File: config.mk
export PLATFORM = ihp-sg13g2
export DESIGN_NAME = dl_down_timer
export DESIGN_NICKNAME = d
export VERILOG_FILES = /design/src/rtl/dl_down_timer.sv
export SDC_FILE = /design/constraint.sdc
export NUM_CORES = 1
export LEC_CHECK = 0
export ABC_AREA = 1
export BUFFER_PORTS_ARGS = -buffer_cell sg13g2_buf_1
export CAP_MARGIN = 5
export CORE_AREA = 25 25 88 91
export DETAILED_ROUTE_END_ITERATION = 8
export DIE_AREA = 0 0 113 116
export PLACE_DENSITY = 0.48
export RECOVER_POWER = 50
export SLEW_MARGIN = 30
export SYNTH_ARGS = -nofsm -noshare
export SYNTH_HDL_FRONTEND = slang
export SYNTH_SLANG_ARGS = --single-unit
File: constraint.sdc
create_clock -name clk -period 0.8 [get_ports clk]
set_clock_uncertainty 0.05 [all_clocks]
set_input_delay 0.2 -clock clk [delete_from_list [all_inputs] [get_ports clk]]
set_output_delay 0.2 -clock clk [all_outputs]
set_load 0.005 [all_outputs]
File: src/rtl/dl_down_timer.sv
// dl_down_timer: loadable down-counting timer with a one-cycle done pulse.
// Optional periodic reload mode is built when DL_TIMER_AUTO_RELOAD_EN is defined.
module dl_down_timer #(
    parameter int NUM_BITS = 5
) (
    input  logic                clk,
    input  logic                rst,
    input  logic                ld_valid,
    output logic                ld_ready,
    input  logic [NUM_BITS-1:0] ld_val,
    input  logic                en,
    input  logic                abort,
    output logic [NUM_BITS-1:0] q,
    output logic                busy,
    output logic                done
);
    typedef enum logic {IDLE, RUN} state_e;
    state_e              state_q, state_d;
    logic [NUM_BITS-1:0] cnt_q, cnt_d;
    logic                done_q, done_d;
    logic                fire;
    logic [NUM_BITS-1:0] next_period;
`ifdef DL_TIMER_AUTO_RELOAD_EN
    logic [NUM_BITS-1:0] reload_q;
    assign ld_ready    = 1'b1;
    assign next_period = fire ? ld_val : reload_q;
    // Reload register tracks the most recent accepted load value.
    always_ff @(posedge clk or posedge rst) begin
        if (rst) reload_q <= '0;
        else if (fire) reload_q <= ld_val;
    end
`else
    assign ld_ready    = (state_q == IDLE);
    assign next_period = '0;
`endif
    assign fire = ld_valid && ld_ready;
    assign q    = cnt_q;
    assign busy = (state_q == RUN);
    assign done = done_q;
    // Next-state logic: a zero next period on expiry drops back to IDLE.
    always_comb begin
        state_d = state_q;
        cnt_d   = cnt_q;
        done_d  = 1'b0;
        if (state_q == IDLE) begin
            if (fire && ld_val != '0) begin
                cnt_d   = ld_val;
                state_d = RUN;
            end else if (fire) begin
                done_d = 1'b1;
            end
        end else if (abort) begin
            cnt_d   = '0;
            state_d = IDLE;
        end else if (en && cnt_q > NUM_BITS'(1)) begin
            cnt_d = cnt_q - NUM_BITS'(1);
        end else if (en) begin
            done_d  = 1'b1;
            cnt_d   = next_period;
            state_d = (next_period != '0) ? RUN : IDLE;
        end
    end
    // State, count and done pulse registers.
    always_ff @(posedge clk or posedge rst) begin
        if (rst) begin
            state_q <= IDLE;
            cnt_q   <= '0;
            done_q  <= 1'b0;
        end else begin
            state_q <= state_d;
            cnt_q   <= cnt_d;
            done_q  <= done_d;
        end
    end
endmodule

==> metrics.csv, run 1 <==
stage,metric,value,unit
setup_path,peak fanout along the critical path,5,
drt,Detailed Routing Iterations Pass 1,4,
drt,Final ANT Viol Nets,0,
timing,Tmin final,813.8,ps
synthesis,"FF+latch count, synth",7,
drt,initial DRC count,44,
setup_path,CP most frequent cell,nand2_2,
clocking,CTS Hold Bufs,0,
job,Max-Cap Viols,0,
placed_design,HPWL Detailed,1.633,mm
floorplan,I/O pin count,18,
clocking,H-tree levels,1,
layout,final net count,121,
synthesis,syn_area_per_cell,12.46,sq um
placed_design,PortBufs,17,
setup_path,cells along the critical path,buf_1 -> nor2b_2 -> nand2_2 -> nand2_2 -> nand2_2 -> nand2_1 -> nand2_1,
timing,Slew HR,0.9219,
drt,drt total wl,1.937,mm
setup_path,Setup CP Type,flip-flop to flip-flop,
drt,DRC,0,
floorplan,Initial Util,0.2145,
synthesis,dominant register cell in the synthesized netlist,dfrbpq_1,
drt,max layer used,Metal4,
drt,vias per inst,4.527,
floorplan,die width,113,microns
drt,WL/cell,17.61,microns
synthesis,Mapped Nets,79,
layout,Fill cells,292,
synthesis,unique cell type count in the Yosys netlist,14,
outcome,status,"finished, violations left",
synthesis,dominant cells by area after synthesis,"dfrbpq_1, nand2_1, nand2_2",
synthesis,Mapped Cells,69,
timing,count of final setup violators,6,
global_route,antenna violations before repair,0,
timing,unrepaired setup endpoints after global routing,true,
floorplan,die area,13110,sq um
layout,Area Overhead vs Synth,51.90,%
synthesis,post-synthesis compound-gate area fraction,0.08017,
placed_design,DP Cell Count,102,
power_and_ir_drop,internal power,1.283,mW
power_and_ir_drop,Clock power frac,0.083,
timing,Final Cycle Share,1.017,
floorplan,Cell Rows,17,
drt,DR WL Metal4,26,microns
setup_path,Arrival @ worst endpoint,800,ps
power_and_ir_drop,peak supply drop,7.550,mV
timing,Final Hold Violating Endpoints,0,
synthesis,Simple-Gate Fraction of Synth Area,0.4156,
floorplan,die span in y,116,microns
hold_path,Hold WC Path Type,input pin to flip-flop,
power_and_ir_drop,part of the power in combinational logic,0.510,
timing,Final Max Tran Viols,0,
clocking,root buffer cell,buf_2,
synthesis,share of the synthesized area in the top cell type,0.3987,
timing,worst hold slack,250.0,ps
timing,max-fanout violation count,0,
synthesis,xor and xnor area share after synthesis,0.03376,
drt,Metal3 Wirelength,790,microns
setup_path,Worst path slowest cell,dfrbpq_2,
synthesis,yosys warns,1,
global_route,global-route wire length before repair,3.189,mm
clocking,TritonCTS clock tree,built,
power_and_ir_drop,Sw Pwr,582.4,uW
power_and_ir_drop,Overall Power,1.866,mW
layout,final core occ,0.3258,
power_and_ir_drop,Pwr per Cell Area,1428,nW/um^2
global_route,vias in the first global route,528,
floorplan,n_taps,0,
global_route,total grt overflow,0,
layout,Ant. Diodes,0,
timing,setup ws final,-13.82,ps
floorplan,core outline area,4010,sq um
clocking,Clock Latency Late Sink,150,ps
synthesis,synthesized cell area,860.0,sq um
clocking,TritonCTS Buffers,3,
layout,sequential cell area,348.4,sq um
clocking,clock sink total,7,
clocking,Clock transition at path regs,40,ps
global_route,largest net degree at the start of global routing,8,
layout,multi-input logic area,466.3,sq um
layout,Final Non-Filler Cells,110,
timing,FMAX,1229,MHz
synthesis,post-synthesis mux area share,0,
setup_path,crit end category,flip-flop,
synthesis,register area share after synthesis,0.3987,
global_route,gr usage total,0.02278,
timing,setup TNS,-59.78,ps
drt,Metal2 wire length,1.120,mm
clocking,clock tree buffer depth,2,
setup_path,critical path launch point type,flip-flop,
drt,via count,498,
power_and_ir_drop,Net Sw Frac,0.3121,
power_and_ir_drop,LEAKAGE,173.5,nW
outcome,violated checks,negative setup slack,
synthesis,largest family of logic cells by synthesized area,simple AND/OR/NAND/NOR gates,
timing,Worst Max-Slew Pin Slew,195.8,ps
synthesis,largest area contributor in the netlist,dfrbpq_1,
setup_path,delay of the slowest critical-path stage,210,ps
setup_path,Worst EP required,790,ps
power_and_ir_drop,part of the power in registers,0.407,
layout,layout cell share with drive strength beyond 1,0.3000,
placed_design,gp weighted congestion,0.4910,
## cell usage after synthesis, types with 3 or more instances
library cell / instances
nand2_1: 26
dfrbpq_1: 7
inv_1: 6
o21ai_1: 6
nand2_2: 5
inv_2: 4
nor2_2: 4
nand3_1: 3
nor2_1: 3
## cell type report
type,instances,area share
multi-input cells,52,0.3569
inverters,10,0.05556
repair buffers,37,0.2958
clock buffers,3,0.02083
clock inverters,1,0.004167
flip-flops and latches,7,0.2667
## timing repair
action,4_1_cts,5_1_grt
endpoints found under the setup margin,8,11
pin swaps,0,3
resized for setup,11,13
setup buffers,0,4
## cells by family after synthesis
kind of cell,Yosys count
simple gates,43
flops,7
xor+xnor,2
compound gates,7
buf+inv,10
## placed cells by master, fill, tap and decap left out, drive strengths merged
cell and instances:
nor2b 1, nand2 31, nand3 3, inv 11, dfrbpq 7, o21ai 6, a21oi 1, xnor2 1
nor2 7, buf 40, xor2 1, nand2b 1
## flip-flops by register name, indices dropped and copies added (netlist names)
name and cells:
busy 1, q 5, done 1
## worst paths after layout
check	from	end	slack, ps	depth (start not counted)
worst max-delay path	busy	q[1]	-10	7
worst min-delay path	abort	done	250	4
worst max register to register	busy	q[1]	-10	7
worst min register to register	q[3]	q[3]	340	3
max in group asynchronous	rst	q[3]	320	2
min in group asynchronous	rst	busy	360	2
## per-stage QoR
step	instance area, sq um	setup slack (ps)
detailed placement	1100	-91.15
floorplan	860.0	7.370
finish	1306	-13.82
CTS	1185	-28.98
global route	1306	-115.8
global placement	1100	-85.34
## worst max-delay path, delay by kind of cell (launching register included)
kind,cells,cell delay [ps]
simple gates,6,360
buf+inv,1,80
flops,1,210
## power groups by stage
| stage | clock, mW | sequential (mW) | combinational (mW) |
|---|---|---|---|
| after floorplan | 0 | 0.769 | 0.347 |
| after global placement | 0 | 0.740 | 0.656 |
| after detailed placement | 0 | 0.739 | 0.648 |
| after CTS | 0.160 | 0.749 | 0.732 |
| after global routing | 0.189 | 0.776 | 1.06 |
| final | 0.155 | 0.759 | 0.952 |
## per-layer routing
metal | vias up | track usage
Metal1 | 298 | -
Metal2 | 195 | 0.06224
Metal3 | 5 | 0.03191
Metal4 | 0 | 0
Metal5 | - | 0
Power figures use the tool's default switching activity.
==> run 2, diff against run 1 <==
--- a/config.mk
+++ b/config.mk
@@ -5,14 +5,13 @@
 export SDC_FILE = /design/constraint.sdc
 export NUM_CORES = 1
 export LEC_CHECK = 0
-export ABC_AREA = 1
 export BUFFER_PORTS_ARGS = -buffer_cell sg13g2_buf_1
 export CAP_MARGIN = 5
 export CORE_AREA = 25 25 88 91
 export DETAILED_ROUTE_END_ITERATION = 8
 export DIE_AREA = 0 0 113 116
 export PLACE_DENSITY = 0.48
-export RECOVER_POWER = 50
+export RECOVER_POWER = 25
 export SLEW_MARGIN = 30
 export SYNTH_ARGS = -nofsm -noshare
 export SYNTH_HDL_FRONTEND = slang
==> run 2 against run 1 <==
  * The run still ends with negative setup slack unresolved
  * Setup slack worse by 120 ps
  * Largest power group unchanged
  * Critical path depth down 2
  * Sequential cell count unchanged
  * Area after synthesis up 0.21%
==> metrics.csv, run 2 <==
stage,metric,value,unit,change
synthesis,share of the synthesized area in the top cell type,0.3980,,-0.0007522
timing,Final Max Tran Viols,0,,unchanged
drt,Final ANT Viol Nets,0,,unchanged
floorplan,die width,113,microns,unchanged
hold_path,Hold WC Path Type,input pin to flip-flop,,
drt,vias per inst,5.963,,+32%
setup_path,Arrival @ worst endpoint,920,ps,+120 ps
setup_path,crit end category,flip-flop,,
timing,Worst Max-Slew Pin Slew,239.9,ps,+44.09 ps
clocking,Clock Latency Late Sink,150,ps,about the same
floorplan,Cell Rows,17,,unchanged
clocking,clock sink total,7,,unchanged
global_route,total grt overflow,0,,unchanged
timing,Final Cycle Share,1.167,,+0.1498
layout,"most common cell after layout, fill and taps aside",buf_1,,
global_route,largest net degree at the start of global routing,8,,unchanged
global_route,vias in the first global route,619,,+17%
drt,WL/cell,22.80,microns,+29%
synthesis,unique cell type count in the Yosys netlist,20,,+6
timing,setup ws final,-133.7,ps,-119.9 ps
setup_path,critical path launch point type,flip-flop,,
global_route,gr usage total,0.02614,,+0.003366
setup_path,FF-to-FF End,q[2],,
timing,max-fanout violation count,0,,unchanged
drt,drt total wl,2.440,mm,+26%
synthesis,register area share after synthesis,0.3980,,-0.0007522
setup_path,end of the critical path,q[2],,
drt,Detailed Routing Iterations Pass 1,4,,unchanged
layout,Final Non-Filler Cells,107,,-2.7%
placed_design,HPWL Detailed,2.112,mm,+29%
setup_path,worst-case reg-to-reg path depth,5,,-2
clocking,TritonCTS clock tree,built,,
clocking,CTS Hold Bufs,0,,unchanged
synthesis,synthesized cell area,861.8,sq um,+0.21%
setup_path,Setup CP Type,flip-flop to flip-flop,,
setup_path,Worst EP required,790,ps,about the same
clocking,clock tree buffer depth,2,,unchanged
floorplan,core outline area,4010,sq um,unchanged
layout,Fill cells,291,,-0.34%
setup_path,RR Startpoint,q[2],,
timing,Final Hold Violating Endpoints,0,,unchanged
setup_path,peak fanout along the critical path,5,,unchanged
outcome,violated checks,negative setup slack,,
synthesis,Mapped Cells,60,,-13%
timing,Slew HR,0.9043,,-0.01758
placed_design,post-place instance area,1170,sq um,+6.4%
timing,count of final setup violators,8,,+2
layout,final net count,118,,-2.5%
floorplan,Initial Util,0.2149,,+0.0004524
layout,"commonest non-fill, non-tap cells in the layout","buf_1, o21ai_1, nand2_1, buf_2",,
synthesis,dominant register cell in the synthesized netlist,dfrbpq_1,,
job,Max-Cap Viols,0,,unchanged
synthesis,dominant cells by area after synthesis,"dfrbpq_1, o21ai_1, a22oi_1",,
clocking,H-tree levels,1,,unchanged
synthesis,Synth top cells by count,"dfrbpq_1, o21ai_1, nand2_1",,
layout,Area Overhead vs Synth,53.26,%,
synthesis,largest area contributor in the netlist,dfrbpq_1,,
timing,Tmin final,933.7,ps,+119.9 ps
setup_path,crit path launch,q[2],,
synthesis,"FF+latch count, synth",7,,unchanged
clocking,TritonCTS Buffers,3,,unchanged
floorplan,I/O pin count,18,,unchanged
floorplan,n_taps,0,,unchanged
placed_design,PortBufs,17,,unchanged
timing,worst hold slack,248.9,ps,-1.058 ps
clocking,root buffer cell,buf_2,,
global_route,antenna violations before repair,0,,unchanged
layout,max reg flops,5,,unchanged
placed_design,DP Cell Count,100,,-2.0%
drt,initial DRC count,66,,+50%
outcome,status,"finished, violations left",,
synthesis,syn_area_per_cell,14.36,sq um,+15%
floorplan,die area,13110,sq um,unchanged
layout,layout cell share with drive strength beyond 1,0.2336,,-0.06636
setup_path,R2R Setup Slk,-130,ps,-120 ps
timing,FMAX,1071,MHz,-13%
layout,multi-input logic area,529.8,sq um,+14%
layout,Ant. Diodes,0,,unchanged
power_and_ir_drop,Overall Power,1.674,mW,-10%
layout,final instance area,1321,sq um,+1.1%
drt,via count,638,,+28%
layout,sequential cell area,352.0,sq um,+1.0%
synthesis,Mapped Nets,70,,-11%
power_and_ir_drop,peak supply drop,3.299,mV,-56%
drt,DRC,0,,unchanged
floorplan,die span in y,116,microns,unchanged
clocking,Clock transition at path regs,40,ps,about the same
power_and_ir_drop,Pwr per Cell Area,1267,nW/um^2,-11%
layout,final core occ,0.3294,,+0.003620
global_route,global-route wire length before repair,3.744,mm,+17%
synthesis,yosys warns,1,,unchanged
placed_design,gp weighted congestion,0.4968,,+1.2%
power_and_ir_drop,LEAKAGE,170.4,nW,-1.8%
timing,unrepaired setup endpoints after global routing,true,,
## run 2: cell types whose count changed in the layout (fill, tap and decap cells not counted), sizes merged, moves of 3 or more
cell / change
nand2: -25
buf: +6
inv: -6
a22oi: +5
nand4: +4
nor3: +4
a21o: +3
## run 2: worst min path at each step
stage / startpoint / endpoint / slack (ps) / cells after the start
2_1_floorplan: ld_val[4] / q[4] / 250 / 2
3_3_place_gp: q[4] / q[4] / 330 / 3
3_5_place_dp: q[4] / q[4] / 350 / 3
4_1_cts: ld_val[4] / q[4] / 250 / 4
5_1_grt: ld_val[4] / q[4] / 270 / 4
6_report: ld_val[4] / q[4] / 250 / 4
## run 2: final cells by class
class | instances | area share
multi-input combinational | 49 | 0.4011
timing repair buffer | 43 | 0.2898
sequential | 7 | 0.2665
clock buffer | 3 | 0.02060
inverter | 4 | 0.01786
clock inverter | 1 | 0.004121
## run 2: timing repair
item / in CTS / in global routing
setup endpoints to repair: 10 / 13
pin swaps: 9 / 4
setup buffers: 1 / 2
gates resized for setup: 7 / 10
## run 2: cell families after synthesis
family | count (synthesis) | share of synthesized area
AOI/OAI and AO/OA | 17 | 0.2082
buffers and inverters | 4 | 0.02527
DFF | 7 | 0.3980
and+or+nand+nor | 32 | 0.3685
## run 2: where the power goes
part           internal, mW  total, mW  switching [mW]
sequential            0.649      0.758           0.109
clock                0.0777      0.156          0.0779
combinational         0.418      0.760           0.342
## run 2: worst max-delay path, stage by stage (launching register included)
cell      delay, ps
dfrbpq_2        210
buf_1            70
nor3_1          150
nand4_1         150
a22oi_1         100
a21o_1           90
## run 2: per-layer routing
layer   global-route usage  up-vias  routed length (microns)
Metal1                   -      325                        -
Metal5                   0        -                        0
Metal2             0.07103      280                     1353
Metal3             0.03695       33                      947
Metal4                   0        0                      140
## run 2: stage by stage
stage,TNS (ps),setup slack (ps)
final,-802.3,-133.7
after global routing,-1326,-192.5
after CTS,-909.2,-143.8
after detailed placement,-1056,-177.3
after global placement,-1128,-202.3
after floorplan,-133.1,-47.01
